This run uses the IHP SG13G2 PDK with a modified .lib file. The gates' delay, capacitance and power values were changed, so the results differ from those of the original IHP SG13G2. The other PDK files (.lef, .gds, wire RC) are unchanged.

`src/rtl/inv_cmd_frontend.sv`:
```
// rtl/inv_cmd_frontend.sv - synchronised, debounced operator front end issuing valid/ready commands
module inv_cmd_frontend #(
   parameter int DEBOUNCE_CYCLES = 250000,
   parameter int CNT_W           = 18
) (
   input  logic       clk,
   input  logic       rst_n,
   input  logic       mode_sw,
   input  logic       cq_sw,
   input  logic [7:0] in_sw,
   input  logic       save_btn_n,
   input  logic       submit_btn_n,
   output logic       cmd_valid,
   input  logic       cmd_ready,
   output logic       cmd_mode,
   output logic [7:0] cmd_code,
   output logic [7:0] cmd_quant,
   output logic       code_loaded,
   output logic       quant_loaded,
   output logic       err_pulse
);

   typedef enum logic {IDLE, ISSUE} state_t;

   localparam logic [CNT_W-1:0] CNT_MAX = CNT_W'(DEBOUNCE_CYCLES - 1);
   // Button bits (active-low) rest at "released" so reset does not look like a press.
   localparam logic [11:0] SYNC_RST = 12'b0000_0000_0011;

   // Bundle layout: {mode, cq, data[7:0], save_n, submit_n}
   logic [11:0] meta_q, meta_d, sync_q, sync_d;
   logic        mode_s, cq_s;
   logic [7:0]  data_s;
   logic [1:0]  btn_s;            // [0] save, [1] submit
   logic [1:0]  lvl_q, lvl_d;
   logic [1:0]  press_q, press_d;
   logic [CNT_W-1:0] cnt_q [2];
   logic [CNT_W-1:0] cnt_d [2];

   state_t     state_q, state_d;
   logic [7:0] code_q, code_d, quant_q, quant_d;
   logic       code_l_q, code_l_d, quant_l_q, quant_l_d;
   logic       valid_q, valid_d, mode_q, mode_d, err_q, err_d;
   logic [7:0] cmd_code_q, cmd_code_d, cmd_quant_q, cmd_quant_d;

   assign mode_s = sync_q[11];
   assign cq_s   = sync_q[10];
   assign data_s = sync_q[9:2];
   assign btn_s  = {sync_q[0], sync_q[1]};

   // Two-stage synchroniser for every asynchronous input
   always_comb begin
      meta_d = {mode_sw, cq_sw, in_sw, save_btn_n, submit_btn_n};
      sync_d = meta_q;
   end

   // Per-button debounce: accept a new level only after it has persisted long enough
   always_comb begin
      for (int i = 0; i < 2; i++) begin
         lvl_d[i] = lvl_q[i];
         cnt_d[i] = '0;
         if (btn_s[i] != lvl_q[i]) begin
            if (cnt_q[i] == CNT_MAX) begin
               lvl_d[i] = btn_s[i];
            end else begin
               cnt_d[i] = cnt_q[i] + 1'b1;
            end
         end
         press_d[i] = lvl_q[i] & ~lvl_d[i];
      end
   end

   // Command FSM: collect code/quantity in IDLE, hold the command in ISSUE until accepted
   always_comb begin
      state_d     = state_q;
      code_d      = code_q;
      quant_d     = quant_q;
      code_l_d    = code_l_q;
      quant_l_d   = quant_l_q;
      valid_d     = valid_q;
      mode_d      = mode_q;
      cmd_code_d  = cmd_code_q;
      cmd_quant_d = cmd_quant_q;
      err_d       = 1'b0;
      case (state_q)
         IDLE: begin
            if (press_q[0]) begin
               if (cq_s) begin
                  code_d   = data_s;
                  code_l_d = 1'b1;
               end else begin
                  quant_d   = data_s;
                  quant_l_d = 1'b1;
               end
            end
            // SUBMIT judges completeness on the flags as they were before this edge
            if (press_q[1]) begin
               if (code_l_q && quant_l_q) begin
                  mode_d      = mode_s;
                  cmd_code_d  = code_q;
                  cmd_quant_d = quant_q;
                  valid_d     = 1'b1;
                  state_d     = ISSUE;
               end else begin
                  err_d = 1'b1;
               end
            end
         end
         ISSUE: begin
            if (valid_q && cmd_ready) begin
               valid_d   = 1'b0;
               code_l_d  = 1'b0;
               quant_l_d = 1'b0;
               state_d   = IDLE;
            end
         end
         default: state_d = IDLE;
      endcase
   end

   // State registers with asynchronous clear
   always_ff @(posedge clk or negedge rst_n) begin
      if (!rst_n) begin
         meta_q      <= SYNC_RST;
         sync_q      <= SYNC_RST;
         lvl_q       <= 2'b11;
         press_q     <= 2'b00;
         cnt_q[0]    <= '0;
         cnt_q[1]    <= '0;
         state_q     <= IDLE;
         code_q      <= '0;
         quant_q     <= '0;
         code_l_q    <= 1'b0;
         quant_l_q   <= 1'b0;
         valid_q     <= 1'b0;
         mode_q      <= 1'b0;
         cmd_code_q  <= '0;
         cmd_quant_q <= '0;
         err_q       <= 1'b0;
      end else begin
         meta_q      <= meta_d;
         sync_q      <= sync_d;
         lvl_q       <= lvl_d;
         press_q     <= press_d;
         cnt_q[0]    <= cnt_d[0];
         cnt_q[1]    <= cnt_d[1];
         state_q     <= state_d;
         code_q      <= code_d;
         quant_q     <= quant_d;
         code_l_q    <= code_l_d;
         quant_l_q   <= quant_l_d;
         valid_q     <= valid_d;
         mode_q      <= mode_d;
         cmd_code_q  <= cmd_code_d;
         cmd_quant_q <= cmd_quant_d;
         err_q       <= err_d;
      end
   end

   assign cmd_valid    = valid_q;
   assign cmd_mode     = mode_q;
   assign cmd_code     = cmd_code_q;
   assign cmd_quant    = cmd_quant_q;
   assign code_loaded  = code_l_q;
   assign quant_loaded = quant_l_q;
   assign err_pulse    = err_q;

endmodule

```
`config.mk`:
```
export PLATFORM = ihp-sg13g2
export DESIGN_NAME = inv_cmd_frontend
export DESIGN_NICKNAME = d
export VERILOG_FILES = /design/src/rtl/inv_cmd_frontend.sv
export SDC_FILE = /design/constraint.sdc
export NUM_CORES = 1
export LEC_CHECK = 0
export BUFFER_PORTS_ARGS = -buffer_cell sg13g2_buf_2
export CAP_MARGIN = 5
export CORE_ASPECT_RATIO = 0.9
export CORE_MARGIN = 20
export CORE_UTILIZATION = 30
export CTS_CLUSTER_SIZE = 8
export DETAILED_ROUTE_END_ITERATION = 6
export LIB_FILES = /design/modified/sg13g2_stdcell_typ_1p20V_25C.lib
export SYNTH_ARGS = -nofsm -noshare
export SYNTH_HDL_FRONTEND = slang
export SYNTH_SLANG_ARGS = --single-unit
export TNS_END_PERCENT = 20
```
`constraint.sdc`:
```
create_clock -name clk -period 1 [get_ports clk]
set_input_delay 0 -clock clk [delete_from_list [all_inputs] [get_ports clk]]
set_output_delay 0 -clock clk [all_outputs]
set_load 0.03 [all_outputs]
```
`ihp-sg13g2_excerpts/config.mk`:
```
# From ihp-sg13g2/config.mk (excerpt)
# A value set with ?= is a default, which the design's own settings replace.
export DONT_USE_CELLS += \
sg13g2_lgcp_1 \
sg13g2_sighold \
sg13g2_slgcp_1 \
sg13g2_dfrbp_2
export CORE_MARGIN ?= 17.5
export PLACE_DENSITY ?= 0.65
export MIN_ROUTING_LAYER    ?= Metal2
export MAX_ROUTING_LAYER    ?= Metal5
```
`ihp-sg13g2_excerpts/tech.lef`:
```
# From ihp-sg13g2/lef/sg13g2_tech.lef (excerpt)
LAYER Metal2
  TYPE ROUTING ;
  DIRECTION VERTICAL ;
  PITCH 0.48 ;
  WIDTH 0.20 ;
END Metal2
LAYER Metal3
  TYPE ROUTING ;
  DIRECTION HORIZONTAL ;
  PITCH 0.42 ;
  WIDTH 0.20 ;
END Metal3
LAYER Metal4
  TYPE ROUTING ;
  DIRECTION VERTICAL ;
  PITCH 0.48 ;
  WIDTH 0.20 ;
END Metal4
LAYER Metal5
  TYPE ROUTING ;
  DIRECTION HORIZONTAL ;
  PITCH 0.42 ;
  WIDTH 0.20 ;
END Metal5
# From ihp-sg13g2/lef/sg13g2_stdcell.lef (excerpt)
SITE CoreSite
  CLASS CORE ;
  SIZE 0.48 BY 3.78 ;
END CoreSite
```
`ihp-sg13g2_excerpts/setRC.tcl`:
```
# From ihp-sg13g2/setRC.tcl (excerpt)
# kohm/um and pF/um, for estimates until the routed wires are extracted.
set_layer_rc -layer Metal2 -resistance 2.53519E-03 -capacitance 1.69121E-04
set_layer_rc -layer Metal3 -resistance 1.54329E-03 -capacitance 1.82832E-04
set_layer_rc -layer Metal4 -resistance 6.31424E-04 -capacitance 1.66454E-04
set_layer_rc -layer Metal5 -resistance 6.84051E-04 -capacitance 8.57431E-05
set_wire_rc -signal -resistance 2.07259E-03 -capacitance 1.73072E-04
set_wire_rc -clock -resistance 2.48603E-03 -capacitance 1.44812E-04
```
`ihp-sg13g2_excerpts/modified/cells.lib`:
```
/* modified .lib: these are not the original PDK's values */
/* An excerpt, not the whole library; the values are the modified ones that the flow read. Cells:
   for some kinds of gate, the type with the most instances after synthesis (run 1). Some cells of
   the worst setup path after layout (run 1) are included. Some of that path's arcs have their delay
   table, with only the index points near the path's slews and loads. Where several tables fit an
   arc's edges, the slowest sets its delay; tables that set no delay on this path are left out.
   Further tables are examples, with their first few index points only. Everything else is left out.
   */
/* /design/modified/sg13g2_stdcell_typ_1p20V_25C.lib (modified) */
library (sg13g2_stdcell_typ_1p20V_25C) {
  delay_model : table_lookup;
  capacitive_load_unit (1,pf);
  leakage_power_unit : "1pW";
  time_unit : "1ns";
  voltage_unit : "1V";
  nom_voltage : 1.2;
  power_lut_template (POWER_7x7ds1) {
    variable_1 : input_transition_time;
    variable_2 : total_output_net_capacitance;
  }
  lu_table_template (TIMING_DELAY_7x7ds1) {
    variable_1 : input_net_transition;
    variable_2 : total_output_net_capacitance;
  }
  power_lut_template (passive_POWER_7x1ds1) {
    variable_1 : input_transition_time;
  }
  cell (sg13g2_a21o_1) {
    area : 12.7008;
    cell_leakage_power : 107.641;
    pin (X) {
      direction : "output";
      function : "((A1*A2)+B1)";
      timing () {
        related_pin : "A1";
        timing_sense : positive_unate;
        timing_type : combinational;
        cell_rise (TIMING_DELAY_7x7ds1) {
          index_1 ("0.0186, 0.0966");
          index_2 ("0.001, 0.0234, 0.039");
          values ( \
            "0.077538, 0.145402, 0.187654", \
            "0.111977, 0.179961, 0.222193" \
          );
        }
      }
    }
    pin (A1) {
      direction : "input";
      capacitance : 0.00255453;
    }
    pin (A2) {
      direction : "input";
      capacitance : 0.0026389;
    }
    pin (B1) {
      direction : "input";
      capacitance : 0.00247373;
    }
  }
  cell (sg13g2_and4_1) {
    area : 14.5152;
    cell_leakage_power : 88.1072;
    pin (X) {
      direction : "output";
      function : "(A*B*C*D)";
      timing () {
        related_pin : "A";
        timing_sense : positive_unate;
        timing_type : combinational;
        cell_rise (TIMING_DELAY_7x7ds1) {
          index_1 ("0.0186, 0.0966");
          index_2 ("0.001, 0.0234");
          values ( \
            "0.0967155, 0.167152", \
            "0.122281, 0.193301" \
          );
        }
      }
    }
    pin (A) {
      direction : "input";
      capacitance : 0.00168254;
    }
    pin (B) {
      direction : "input";
      capacitance : 0.00177201;
    }
    pin (C) {
      direction : "input";
      capacitance : 0.00176874;
    }
    pin (D) {
      direction : "input";
      capacitance : 0.0017744;
    }
  }
  cell (sg13g2_buf_1) {
    area : 7.2576;
    cell_leakage_power : 46.3331;
    pin (X) {
      direction : "output";
      function : "A";
      timing () {
        related_pin : "A";
        timing_sense : positive_unate;
        timing_type : combinational;
        cell_rise (TIMING_DELAY_7x7ds1) {
          index_1 ("0.0186, 0.0966, 0.174");
          index_2 ("0.001, 0.0234");
          values ( \
            "0.0412517, 0.0957114", \
            "0.0688687, 0.123859", \
            "0.086144, 0.141747" \
          );
        }
      }
    }
    pin (A) {
      direction : "input";
      capacitance : 0.00205968;
    }
  }
  cell (sg13g2_dfrbpq_1) {
    area : 48.9888;
    cell_leakage_power : 387.992;
    pin (Q) {
      direction : "output";
      function : "IQ";
      timing () {
        related_pin : "CLK";
        timing_sense : non_unate;
        timing_type : rising_edge;
        cell_rise (TIMING_DELAY_7x7ds1) {
          index_1 ("0.0186, 0.0966");
          index_2 ("0.001, 0.0234");
          values ( \
            "0.118797, 0.168383", \
            "0.147351, 0.197374" \
          );
        }
      }
    }
    pin (CLK) {
      direction : "input";
      capacitance : 0.00207726;
      internal_power () {
        rise_power (passive_POWER_7x1ds1) {
          index_1 ("0.0186, 0.0966, 0.174");
          values ( \
            "0.0145818, 0.0140719, 0.0141067" \
          );
        }
      }
    }
    pin (D) {
      direction : "input";
      capacitance : 0.00106471;
    }
    pin (RESET_B) {
      direction : "input";
      capacitance : 0.00381499;
    }
    ff (IQ,IQN) {
      clear : "RESET_B'";
      clocked_on : "CLK";
      next_state : "D";
    }
  }
  cell (sg13g2_inv_1) {
    area : 5.4432;
    cell_leakage_power : 46.6224;
    pin (Y) {
      direction : "output";
      function : "!(A)";
      timing () {
        related_pin : "A";
        timing_sense : negative_unate;
        timing_type : combinational;
        cell_rise (TIMING_DELAY_7x7ds1) {
          index_1 ("0.0186, 0.0966, 0.174");
          index_2 ("0.001, 0.0234, 0.039");
          values ( \
            "0.0123388, 0.0509381, 0.0768822", \
            "0.0239, 0.0764274, 0.103405", \
            "0.0296756, 0.096618, 0.126742" \
          );
        }
      }
    }
    pin (A) {
      direction : "input";
      capacitance : 0.00203589;
    }
  }
  cell (sg13g2_mux2_1) {
    area : 18.144;
    cell_leakage_power : 157.657;
    pin (X) {
      direction : "output";
      function : "(!S*A0)+(S*A1)";
      internal_power () {
        related_pin : "S";
        rise_power (POWER_7x7ds1) {
          index_1 ("0.0186, 0.0966");
          index_2 ("0.001, 0.0234");
          values ( \
            "0.0133429, 0.0139023", \
            "0.0132086, 0.0137397" \
          );
        }
      }
    }
    pin (A0) {
      direction : "input";
      capacitance : 0.00278055;
    }
    pin (A1) {
      direction : "input";
      capacitance : 0.00288461;
    }
    pin (S) {
      direction : "input";
      capacitance : 0.00505031;
    }
  }
  cell (sg13g2_mux2_2) {
    area : 19.9584;
    pin (X) {
      direction : "output";
      function : "(!S*A0)+(S*A1)";
      timing () {
        related_pin : "S";
        timing_sense : negative_unate;
        timing_type : combinational;
        when : "(A0 * !A1)";
        cell_fall (TIMING_DELAY_7x7ds1) {
          index_1 ("0.0966, 0.174, 0.3294, 0.6408");
          index_2 ("0.001, 0.0468, 0.078");
          values ( \
            "0.11599, 0.163298, 0.186002", \
            "0.128774, 0.175966, 0.19877", \
            "0.14716, 0.194324, 0.217014", \
            "0.173994, 0.22107, 0.244017" \
          );
        }
      }
    }
    pin (A0) {
      direction : "input";
      capacitance : 0.00277208;
    }
    pin (A1) {
      direction : "input";
      capacitance : 0.00287527;
    }
    pin (S) {
      direction : "input";
      capacitance : 0.00504218;
    }
  }
  cell (sg13g2_nand2_1) {
    area : 7.2576;
    cell_leakage_power : 39.8103;
    pin (Y) {
      direction : "output";
      function : "!(A*B)";
    }
    pin (A) {
      direction : "input";
      capacitance : 0.00253962;
    }
    pin (B) {
      direction : "input";
      capacitance : 0.00262075;
    }
  }
  cell (sg13g2_nand4_1) {
    area : 10.8864;
    pin (Y) {
      direction : "output";
      function : "!(A*B*C*D)";
      timing () {
        related_pin : "A";
        timing_sense : negative_unate;
        timing_type : combinational;
        cell_fall (TIMING_DELAY_7x7ds1) {
          index_1 ("0.0186, 0.0966");
          index_2 ("0.001, 0.0234, 0.039");
          values ( \
            "0.0439995, 0.181882, 0.276211", \
            "0.0641285, 0.207516, 0.302198" \
          );
        }
      }
    }
    pin (A) {
      direction : "input";
      capacitance : 0.00252651;
    }
    pin (B) {
      direction : "input";
      capacitance : 0.0026491;
    }
    pin (C) {
      direction : "input";
      capacitance : 0.00266558;
    }
    pin (D) {
      direction : "input";
      capacitance : 0.00263942;
    }
  }
  cell (sg13g2_nor2_1) {
    area : 7.2576;
    cell_leakage_power : 29.8525;
    pin (Y) {
      direction : "output";
      function : "!(A+B)";
    }
    pin (A) {
      direction : "input";
      capacitance : 0.00297987;
    }
    pin (B) {
      direction : "input";
      capacitance : 0.00286068;
    }
  }
  cell (sg13g2_nor4_1) {
    area : 10.8864;
    pin (Y) {
      direction : "output";
      function : "!(A+B+C+D)";
      timing () {
        related_pin : "C";
        timing_sense : negative_unate;
        timing_type : combinational;
        cell_rise (TIMING_DELAY_7x7ds1) {
          index_1 ("0.0186, 0.0966");
          index_2 ("0.001, 0.0234, 0.039");
          values ( \
            "0.0741999, 0.277056, 0.416374", \
            "0.0923902, 0.296694, 0.436494" \
          );
        }
      }
    }
    pin (A) {
      direction : "input";
      capacitance : 0.00292701;
    }
    pin (B) {
      direction : "input";
      capacitance : 0.00294294;
    }
    pin (C) {
      direction : "input";
      capacitance : 0.00291288;
    }
    pin (D) {
      direction : "input";
      capacitance : 0.00277594;
    }
  }
  cell (sg13g2_nor4_2) {
    area : 21.7728;
    pin (Y) {
      direction : "output";
      function : "!(A+B+C+D)";
      timing () {
        related_pin : "A";
        timing_sense : negative_unate;
        timing_type : combinational;
        cell_rise (TIMING_DELAY_7x7ds1) {
          index_1 ("0.0966, 0.174");
          index_2 ("0.001, 0.0468");
          values ( \
            "0.103862, 0.313211", \
            "0.116519, 0.328057" \
          );
        }
      }
    }
    pin (A) {
      direction : "input";
      capacitance : 0.0056437;
    }
    pin (B) {
      direction : "input";
      capacitance : 0.00560282;
    }
    pin (C) {
      direction : "input";
      capacitance : 0.00555862;
    }
    pin (D) {
      direction : "input";
      capacitance : 0.00542329;
    }
  }
  cell (sg13g2_o21ai_1) {
    area : 9.072;
    cell_leakage_power : 65.8528;
    pin (Y) {
      direction : "output";
      function : "!((A1+A2)*B1)";
      timing () {
        related_pin : "A1";
        timing_sense : negative_unate;
        timing_type : combinational;
        cell_rise (TIMING_DELAY_7x7ds1) {
          index_1 ("0.0186, 0.0966, 0.174");
          index_2 ("0.001, 0.0234, 0.039");
          values ( \
            "0.0634994, 0.212446, 0.314435", \
            "0.0905809, 0.24323, 0.345488", \
            "0.10819, 0.269577, 0.372209" \
          );
        }
      }
    }
    pin (A1) {
      direction : "input";
      capacitance : 0.00259609;
    }
    pin (A2) {
      direction : "input";
      capacitance : 0.00257226;
    }
    pin (B1) {
      direction : "input";
      capacitance : 0.00247142;
    }
  }
  cell (sg13g2_or2_1) {
    area : 9.072;
    cell_leakage_power : 50.5538;
    pin (X) {
      direction : "output";
      function : "(A+B)";
      timing () {
        related_pin : "A";
        timing_sense : positive_unate;
        timing_type : combinational;
        cell_rise (TIMING_DELAY_7x7ds1) {
          index_1 ("0.0186, 0.0966, 0.174");
          index_2 ("0.001, 0.0234, 0.039");
          values ( \
            "0.040584, 0.0880855, 0.119357", \
            "0.0673419, 0.11522, 0.14653", \
            "0.0845978, 0.133102, 0.164382" \
          );
        }
      }
    }
    pin (A) {
      direction : "input";
      capacitance : 0.00227125;
    }
    pin (B) {
      direction : "input";
      capacitance : 0.00211335;
    }
  }
  cell (sg13g2_xnor2_1) {
    area : 14.5152;
    cell_leakage_power : 83.7498;
    pin (Y) {
      direction : "output";
      function : "!(A^B)";
      timing () {
        related_pin : "A";
        timing_sense : non_unate;
        timing_type : combinational;
        cell_rise (TIMING_DELAY_7x7ds1) {
          index_1 ("0.0186, 0.0966, 0.174");
          index_2 ("0.001, 0.0234, 0.039");
          values ( \
            "0.0516763, 0.177094, 0.26253", \
            "0.0778409, 0.207654, 0.293435", \
            "0.0940948, 0.234049, 0.320571" \
          );
        }
      }
      internal_power () {
        related_pin : "B";
        rise_power (POWER_7x7ds1) {
          index_1 ("0.0186, 0.0966");
          index_2 ("0.001, 0.0234");
          values ( \
            "0.00676146, 0.00673336", \
            "0.00647485, 0.00660885" \
          );
        }
      }
    }
    pin (A) {
      direction : "input";
      capacitance : 0.00500339;
    }
    pin (B) {
      direction : "input";
      capacitance : 0.0045286;
    }
  }
}
```
The following results are with the modified .lib, not the original.
---- Cells and area after synthesis (run 1), for the excerpt's cell types ----
instances and area
  library cell                  number  area of all instances (sq um)
  dfrbpq_1                      102     4996.9
  mux2_1                        38      689.5
  nor2_1                        31      225.0
  xnor2_1                       23      333.8
  nor4_1                        18      196.0
  nand2_1                       15      108.9
  inv_1                         13      70.8
  buf_1                         9       65.3
  nand4_1                       8       87.1
  and4_1                        4       58.1
  nor4_2                        3       65.3
  a21o_1                        3       38.1
  o21ai_1                       2       18.1
  or2_1                         2       18.1
  mux2_2                        1       20.0
  types not in the excerpt (9)  52      524.4
  all cells                     324     7515.2

---- Worst setup path after layout (run 1), arc by arc ----
Extracted parasitics: loads include the wires, and delays are computed at the effective capacitance, not at the whole load.
start of the path
  path kind ............................... register to register
  launch clock arrival .................... 0.2227 ns
arc by arc
  library cell  arc       edges         wire delay to the input (ns)  input transition (ns)  output load (pF)  cell delay (ns)  output arrival (ns)
  dfrbpq_1      CLK -> Q  rise -> rise  0.0000                        0.0210                 0.0230            0.1683           0.3910
  nand4_1       A -> Y    rise -> fall  0.0001                        0.0758                 0.0110            0.1218           0.5129
  nor4_2        A -> Y    fall -> rise  0.0001                        0.1189                 0.0326            0.2518           0.7648
  mux2_2        S -> X    rise -> fall  0.0006                        0.2444                 0.0044            0.1406           0.9060
  nor4_1        C -> Y    fall -> rise  0.0000                        0.0233                 0.0032            0.0949           1.0010
end of the path
  arrival ................................. 1.0010 ns
  data required time ...................... 1.1199 ns
  setup slack ............................. 0.1189 ns

The following results are with the modified .lib, not the original.
==> results.json, run 1 <==
{
  "status": "finished with violations",
  "violations": "max-fanout violations",
  "final-instance-count-excl-fill": 422,
  "drt-vias-per-instance": 6.066,
  "max_freq_mhz": 1135,
  "hold_class": "input pin to asynchronous set/reset pin",
  "p_leak_nw": 643.5,
  "cts_buffer_depth": 2,
  "seq_area_sq_um": 4997,
  "cp_max_fo": 6,
  "path_cells": "nand4_1 > nor4_2 > mux2_2 > nor4_1",
  "grt_pass1_vias": 2773,
  "cts_setup_buffers": 0,
  "grt_start_max_net_pins": 17,
  "syn_to_final_growth_pct": 20.18,
  "num-fill-cells": 1479,
  "h-tree-depth": 4,
  "start_util": 0.3061,
  "critical-path-max-stage-delay_ns": 0.25,
  "antenna_found_initial": 0,
  "dp_hpwl_microns": 7742,
  "synth-simple-area-share": 0.1523,
  "tap_cells": 0,
  "die_y_microns": 190.2,
  "utilization": 0.3678,
  "cts_tree": "done",
  "pre_cts_slack_ns": 0.1296,
  "cts-root-buf": "buf_8",
  "synth_xor_xnor_area_share": 0.05794,
  "cts_buffers": 17,
  "drt-wirelength-per-cell_microns": 25.21,
  "drv_slew": 0,
  "syn-instance-count": 324,
  "gp_congestion": 0.4668,
  "hold_violations": 0,
  "power.density_nw_per_um2": 1332,
  "fin_crit_sh": 0.8811,
  "yosys-top-cells-count": "dfrbpq_1, mux2_1, nor2_1",
  "place_inst": 382,
  "final_cell_area_sq_um": 9032,
  "synth_comb_area_leader": "simple AND/OR/NAND/NOR gates",
  "drt_iter0_drc": 86,
  "ys_seq_area_frac": 0.6649,
  "crit_path_end_kind": "flop",
  "tns_ns": 0,
  "cts.clk_slew.worst_paths_ns": 0.02,
  "drv_fanout": 1,
  "track_usage": 0.03833,
  "rows": 39,
  "start_kind": "flop",
  "worst_ep_arrival_time_ns": 1.00,
  "ctsResizeCount": 0,
  "yosys_warnings": 1,
  "drt.antenna.violating_nets": 0,
  "crit_required_ns": 1.12,
  "grt-ovfl-total": 0,
  "hold_buffers": 13,
  "design.core.area_sq_um": 24550,
  "yosysMostFrequentCell": "dfrbpq_1",
  "die_area_sq_um": 39330,
  "drive_gt1_frac": 0.1351,
  "setup_viol": 0,
  "synth_compound_area_frac": 0.009899,
  "rsz0062_at_grt": "false",
  "dr_wl_metal3_microns": 4861,
  "io_pins": 36,
  "setup_ws_ns": 0.1189,
  "multi_input_area_sq_um": 2364,
  "synth-seq-cells": 102,
  "fin_nets": 429,
  "syn_area_sq_um": 7515,
  "ir_drop_uv": 6604,
  "syn_area_per_cell_sq_um": 23.20,
  "path_class": "flop to flop",
  "totalWireLength_microns": 10640,
  "synth.area.mux_share": 0.09440,
  "p_total_mw": 12.03,
  "diodes": 0,
  "clock-sinks": 102,
  "postSynthNetCount": 339,
  "period_needed_ns": 0.8811,
  "routedLengthmetal2_microns": 5654,
  "portBuffers": 35,
  "whs_ns": 0.06189,
  "drv_cap": 0,
  "drc": 0,
  "die_x_microns": 206.8,
  "route.metal4.wl_microns": 118,
  "firstDrtPassIters": 4,
  "synth.area.top_cells": "dfrbpq_1, mux2_1, xnor2_1",
  "yosysTopAreaCellShare": 0.6649,
  "highest_layer": "Metal5",
  "yosysTopAreaCell": "dfrbpq_1",
  "ys.flop_type": "dfrbpq_1",
  "synth.distinct_cells": 24,
  "place_area_sq_um": 7998,
  "vias": 2560,
  "tightest_slew_ns": 0.2560,
  "grt_first_pass_wirelength_microns": 17420,
  "clk_latency_ns": 0.23,
  "skew_ns": 0.003472,
  "maxSlewHeadroom": 0.8979,
  "crit_slowest_cell": "nor4_2"
}
-- layout make-up --
type | instances | area share
multi-input combinational | 198 | 0.2618
sequential | 102 | 0.5532
clock buffer | 27 | 0.09100
inverter | 13 | 0.007834
timing repair buffer | 82 | 0.08618
-- worst paths after layout --
path / to / slack, ns / from / cells after the start
min: cmd_quant[3] / 0.06 / rst_n / 2
min in group clk: sync_q[11] / 0.14 / meta_q[11] / 0
max reg2reg: cnt_q[34] / 0.12 / cnt_q[18] / 4
min reg2reg: sync_q[11] / 0.14 / meta_q[11] / 0
max: cnt_q[34] / 0.12 / cnt_q[18] / 4
max in group asynchronous: cnt_q[9] / 0.71 / rst_n / 3
-- worst max-delay path, delay by kind of cell (launching register included) --
family | cells | cell delay [ns]
DFF | 1 | 0.17
and+or+nand+nor | 3 | 0.46
muxes | 1 | 0.14
-- cells by family after synthesis --
family                 after synthesis
XOR/XNOR                            30
AO/OA/AOI/OAI                        7
multiplexers                        39
flip-flops                         102
buffers and inverters               24
AND/OR/NAND/NOR                    122
-- where the power goes --
group | internal (mW) | total [mW] | switching [mW]
Clock | 3.51 | 4.50 | 0.995
Combinational | 0.0894 | 0.161 | 0.0719
Sequential | 7.34 | 7.37 | 0.0227
Total | 10.9 | 12.0 | 1.09
-- cells in the final DEF, fill, tap and decap left out --
master,n
buf_16,16
xnor2_1,23
a21oi_1,2
buf_1,43
and3_1,4
inv_1,13
or2_1,2
nand3_1,12
and4_1,4
nor2_1,31
mux2_1,38
a21o_1,3
mux2_2,1
nor4_2,3
buf_8,1
nand4_1,8
nand2b_1,3
dlygate4sd3_1,13
dfrbpq_1,102
nor3_1,15
nand2_1,15
nor4_1,18
nor2b_1,4
buf_2,36
and2_1,3
xor2_1,7
o21ai_1,2
-- sequential cells by signal, indices dropped and copies added (netlist names), 2 cells and up --
name and flops:
sync_q 12, press_q 2, cnt_q 36, code_q 8
lvl_q 2, cmd_quant 8, quant_q 8, meta_q 12
cmd_code 8
-- metal layers --
layer / track usage / up-vias
Metal1: - / 1400
Metal2: 0.09486 / 1130
Metal3: 0.06189 / 28
Metal4: 0 / 2
Metal5: 0 / -
(Power assumes the default switching activity.)
==> run 2: changes to the inputs <==
- PLACE_DENSITY: unset -> 0.44
The following results are with the modified .lib, not the original.
==> run 2 against run 1 <==
- the run still ends with max-fanout violations unresolved
- critical path depth did not move
- non-clock buffer count rose by 2
- combinational power rose by 3%
- worst setup slack got worse by 0.0047 ns
- clock skew rose by 0.017 ns
- critical endpoint unchanged
==> results.json, run 2 (synthesis gave the netlist of run 1 again) <==
{
  "p_total_mw": 12.07,
  "cts_tree": "done",
  "final_cell_mix": "dfrbpq_1, buf_1, mux2_1, buf_2, nor2_1",
  "r2r_cells": 4,
  "drv_fanout": 1,
  "vias": 2543,
  "pre_cts_slack_ns": 0.08058,
  "io_pins": 36,
  "grt-ovfl-total": 0,
  "path_class": "flop to flop",
  "top_regs": "cnt_q: 36 flops, meta_q: 12 flops, sync_q: 12 flops",
  "gr-usage-metal2": 0.08966,
  "dp_hpwl_microns": 7929,
  "clock-sinks": 102,
  "multi_input_area_sq_um": 2364,
  "utilization": 0.3693,
  "hold_violations": 0,
  "max_freq_mhz": 1129,
  "grt_pass1_vias": 2889,
  "rsz0062_at_grt": "false",
  "drive_gt1_frac": 0.1368,
  "h-tree-depth": 4,
  "crit_buf_inv": 0,
  "status": "finished with violations",
  "drv_slew": 0,
  "tightest_slew_ns": 0.2431,
  "cts_setup_buffers": 0,
  "setup_ws_ns": 0.1142,
  "cts_buffers": 17,
  "drt_iter0_drc": 62,
  "drv_cap": 0,
  "crit_slowest_cell": "nor4_2",
  "cp_max_fo": 6,
  "start_util": 0.3061,
  "antenna_found_initial": 0,
  "die_x_microns": 206.8,
  "grt_first_pass_wirelength_microns": 17680,
  "design.core.area_sq_um": 24550,
  "ir_drop_uv": 7636,
  "portBuffers": 35,
  "firstDrtPassIters": 4,
  "rows": 39,
  "period_needed_ns": 0.8858,
  "hold_class": "input pin to asynchronous set/reset pin",
  "grt_busiest_layer": "Metal2",
  "drc": 0,
  "fin_nets": 431,
  "drt-vias-per-instance": 5.998,
  "seq_area_sq_um": 4997,
  "syn_to_final_growth_pct": 20.67,
  "die_area_sq_um": 39330,
  "tns_ns": 0,
  "violations": "max-fanout violations",
  "ctsResizeCount": 0,
  "largest_reg_flops": 36,
  "final_common_cell": "dfrbpq_1",
  "top_register": "cnt_q",
  "clk_latency_ns": 0.24,
  "totalWireLength_microns": 10890,
  "maxSlewHeadroom": 0.9030,
  "critical-path-max-stage-delay_ns": 0.22,
  "cp_num_cells": 4,
  "whs_ns": 0.08316,
  "cts_buffer_depth": 2,
  "cts.clk_slew.worst_paths_ns": 0.02,
  "num-fill-cells": 1497,
  "worst_ep_arrival_time_ns": 1.02,
  "crit_path_end_kind": "flop",
  "cts-root-buf": "buf_8",
  "drt.antenna.violating_nets": 0,
  "grt_start_max_net_pins": 17,
  "power.density_nw_per_um2": 1331,
  "setup_viol": 0,
  "gp_congestion": 0.4578,
  "crit_required_ns": 1.13,
  "die_y_microns": 190.2,
  "tap_cells": 0,
  "drt-wirelength-per-cell_microns": 25.68,
  "diodes": 0,
  "track_usage": 0.03972,
  "skew_ns": 0.02091,
  "start_kind": "flop",
  "path_cells": "nand3_1 > nor4_2 > mux2_2 > nor4_1",
  "crit_family": "simple AND/OR/NAND/NOR gates",
  "fin_crit_sh": 0.8858,
  "grt.metal3_usage": 0.07091,
  "metal4_usage": 0,
  "p_leak_nw": 641.1
}
run 2: through the flow:
stage	instances	instance area (sq um)
6_report	424	9068
5_1_grt	424	9068
3_5_place_dp	384	8034
4_1_cts	424	9068
2_1_floorplan	324	7515
3_3_place_gp	384	8034
run 2: path summary, 6_finish.rpt:
check                           from         end  slack, ns
max in group asynchronous      rst_n   cnt_q[22]       0.68
max reg2reg                cnt_q[24]   cnt_q[34]       0.11
max                        cnt_q[24]   cnt_q[34]       0.11
min reg2reg                meta_q[4]   sync_q[4]       0.14
min in group clk             mode_sw  meta_q[11]       0.14
min                            rst_n  sync_q[11]       0.08
run 2: repair_timing:
item	in CTS	in global routing
setup endpoints to repair	0	3
endpoints found under the hold margin	15	0
hold buffers	13	0
run 2: layer usage:
metal,vias up,routed length (microns)
Metal1,1403,-
Metal2,1131,5647
Metal3,9,5211
Metal4,0,31
Metal5,-,0
run 2: area by class of cell:
type / instances / area share
multi-input combinational: 198 / 0.2607
clock buffer: 27 / 0.09064
inverter: 13 / 0.007803
timing repair buffer: 84 / 0.08984
sequential: 102 / 0.5510
run 2: where the power goes:
group / internal, mW / switching [mW]
clock network: 3.51 / 1.03
registers: 7.34 / 0.0235
logic: 0.0917 / 0.0741
total: 10.9 / 1.12
==> run 3: changes to the inputs <==
- CTS_BUF_LIST: unset -> sg13g2_buf_8
The following results are with the modified .lib, not the original.
==> run 3 against run 2 <==
- the flow still finishes with violations (max-fanout violations)
- flip-flop and latch count unchanged
- sequential power about the same
- worst hold slack worse by 0.048 ns
- final cell count down 0.24%
- register-to-register slack about the same
- global-route usage about the same
- critical path type unchanged
==> results.json, run 3 (synthesis gave the netlist of run 1 again) <==
{
  "drv_cap": 0,
  "diodes": 0,
  "tightest_slew_ns": 0.2431,
  "firstDrtPassIters": 4,
  "dp_hpwl_microns": 7929,
  "drt.antenna.violating_nets": 0,
  "drt-vias-per-instance": 6.000,
  "top_register": "cnt_q",
  "cts_tree": "done",
  "p_leak_nw": 651.0,
  "final_cell_mix": "dfrbpq_1, mux2_1, buf_2, buf_1, nor2_1",
  "start_util": 0.3061,
  "max_freq_mhz": 1128,
  "utilization": 0.3537,
  "clock-sinks": 102,
  "place_inst": 384,
  "worst_ep_arrival_time_ns": 0.97,
  "period_needed_ns": 0.8868,
  "track_usage": 0.03977,
  "drive_gt1_frac": 0.1371,
  "syn_to_final_growth_pct": 15.57,
  "tns_ns": 0,
  "vias": 2538,
  "num-fill-cells": 1530,
  "status": "finished with violations",
  "whs_ns": 0.03507,
  "path_class": "flop to flop",
  "rows": 39,
  "hold_class": "input pin to flop",
  "largest_reg_flops": 36,
  "cts_buffers": 17,
  "cts.clk_slew.worst_paths_ns": 0.03,
  "final_common_cell": "dfrbpq_1",
  "setup_viol": 0,
  "drv_slew": 0,
  "rsz0062_at_grt": "false",
  "power.density_nw_per_um2": 1169,
  "fin_crit_sh": 0.8868,
  "hold_violations": 0,
  "clk_latency_ns": 0.18,
  "ir_drop_uv": 5288,
  "cts_buffer_depth": 2,
  "final-instance-count-excl-fill": 423,
  "p_total_mw": 10.15,
  "crit_path_end_kind": "flop",
  "crit_required_ns": 1.08,
  "grt-ovfl-total": 0,
  "drc": 0,
  "grt_start_max_net_pins": 17,
  "drt-wirelength-per-cell_microns": 25.76,
  "io_pins": 36,
  "antenna_found_initial": 0,
  "cts-root-buf": "buf_8",
  "top_regs": "cnt_q: 36 flops, meta_q: 12 flops, sync_q: 12 flops",
  "die_area_sq_um": 39330,
  "drt_iter0_drc": 53,
  "die_x_microns": 206.8,
  "die_y_microns": 190.2,
  "violations": "max-fanout violations",
  "gp_congestion": 0.4578,
  "maxSlewHeadroom": 0.9030,
  "grt_first_pass_wirelength_microns": 17670,
  "skew_ns": 0.009262,
  "ctsResizeCount": 0,
  "start_kind": "flop",
  "fin_nets": 430,
  "drv_fanout": 1,
  "grt_pass1_vias": 2888,
  "portBuffers": 35,
  "totalWireLength_microns": 10900,
  "tap_cells": 0,
  "h-tree-depth": 4,
  "design.core.area_sq_um": 24550,
  "cp_max_fo": 6
}
run 3: critical path: stages (launching register included):
cell      delay (ns)
dfrbpq_1        0.17
nand3_1         0.16
nor4_2          0.22
mux2_2          0.14
nor4_1          0.09
run 3: layout make-up:
cell class | instances | area [sq um] | area share
multi-input cells | 198 | 2364 | 0.2722
inverters | 13 | 70.76 | 0.008147
repair buffers | 83 | 798.3 | 0.09192
clock inverters | 10 | 54.43 | 0.006267
clock buffers | 17 | 401.0 | 0.04617
flip-flops and latches | 102 | 4997 | 0.5753
run 3: per-layer routing:
metal,vias to the layer above,track usage,wire length (microns)
Metal5,-,0,0
Metal4,0,0,63
Metal1,1396,-,-
Metal3,14,0.07179,5254
Metal2,1128,0.08875,5576
run 3: final timing paths:
| path | endpoint | cells past startpoint | slack (ns) | start |
|---|---|---|---|---|
| setup reg to reg | cnt_q[34] | 4 | 0.11 | cnt_q[24] |
| setup / recovery | cnt_q[34] | 4 | 0.11 | cnt_q[24] |
| hold / removal | code_loaded | 4 | 0.04 | cmd_ready |
| max in group asynchronous | cnt_q[33] | 3 | 0.63 | rst_n |
| min in group asynchronous | sync_q[11] | 2 | 0.14 | rst_n |
| hold reg to reg | sync_q[8] | 0 | 0.14 | meta_q[8] |
run 3: metrics by stage:
step | setup slack, ns | cell area (sq um)
global route | 0.02411 | 8686
CTS | 0.07329 | 8686
finish | 0.1132 | 8686
floorplan | 0.1644 | 7515
global placement | 0.1053 | 8034
detailed placement | 0.08058 | 8034
run 3: repair_timing:
item | CTS | global route
hold buffers | 12 | 0
setup buffers | 0 | 0
endpoints found under the hold margin | 12 | 0
endpoints found under the setup margin | 0 | 2
run 3: report_power, final:
group / total (mW) / internal, mW / switching [mW]
Clock: 2.63 / 1.78 / 0.850
Sequential: 7.36 / 7.34 / 0.0235
Combinational: 0.163 / 0.0888 / 0.0738
Total: 10.2 / 9.20 / 0.947
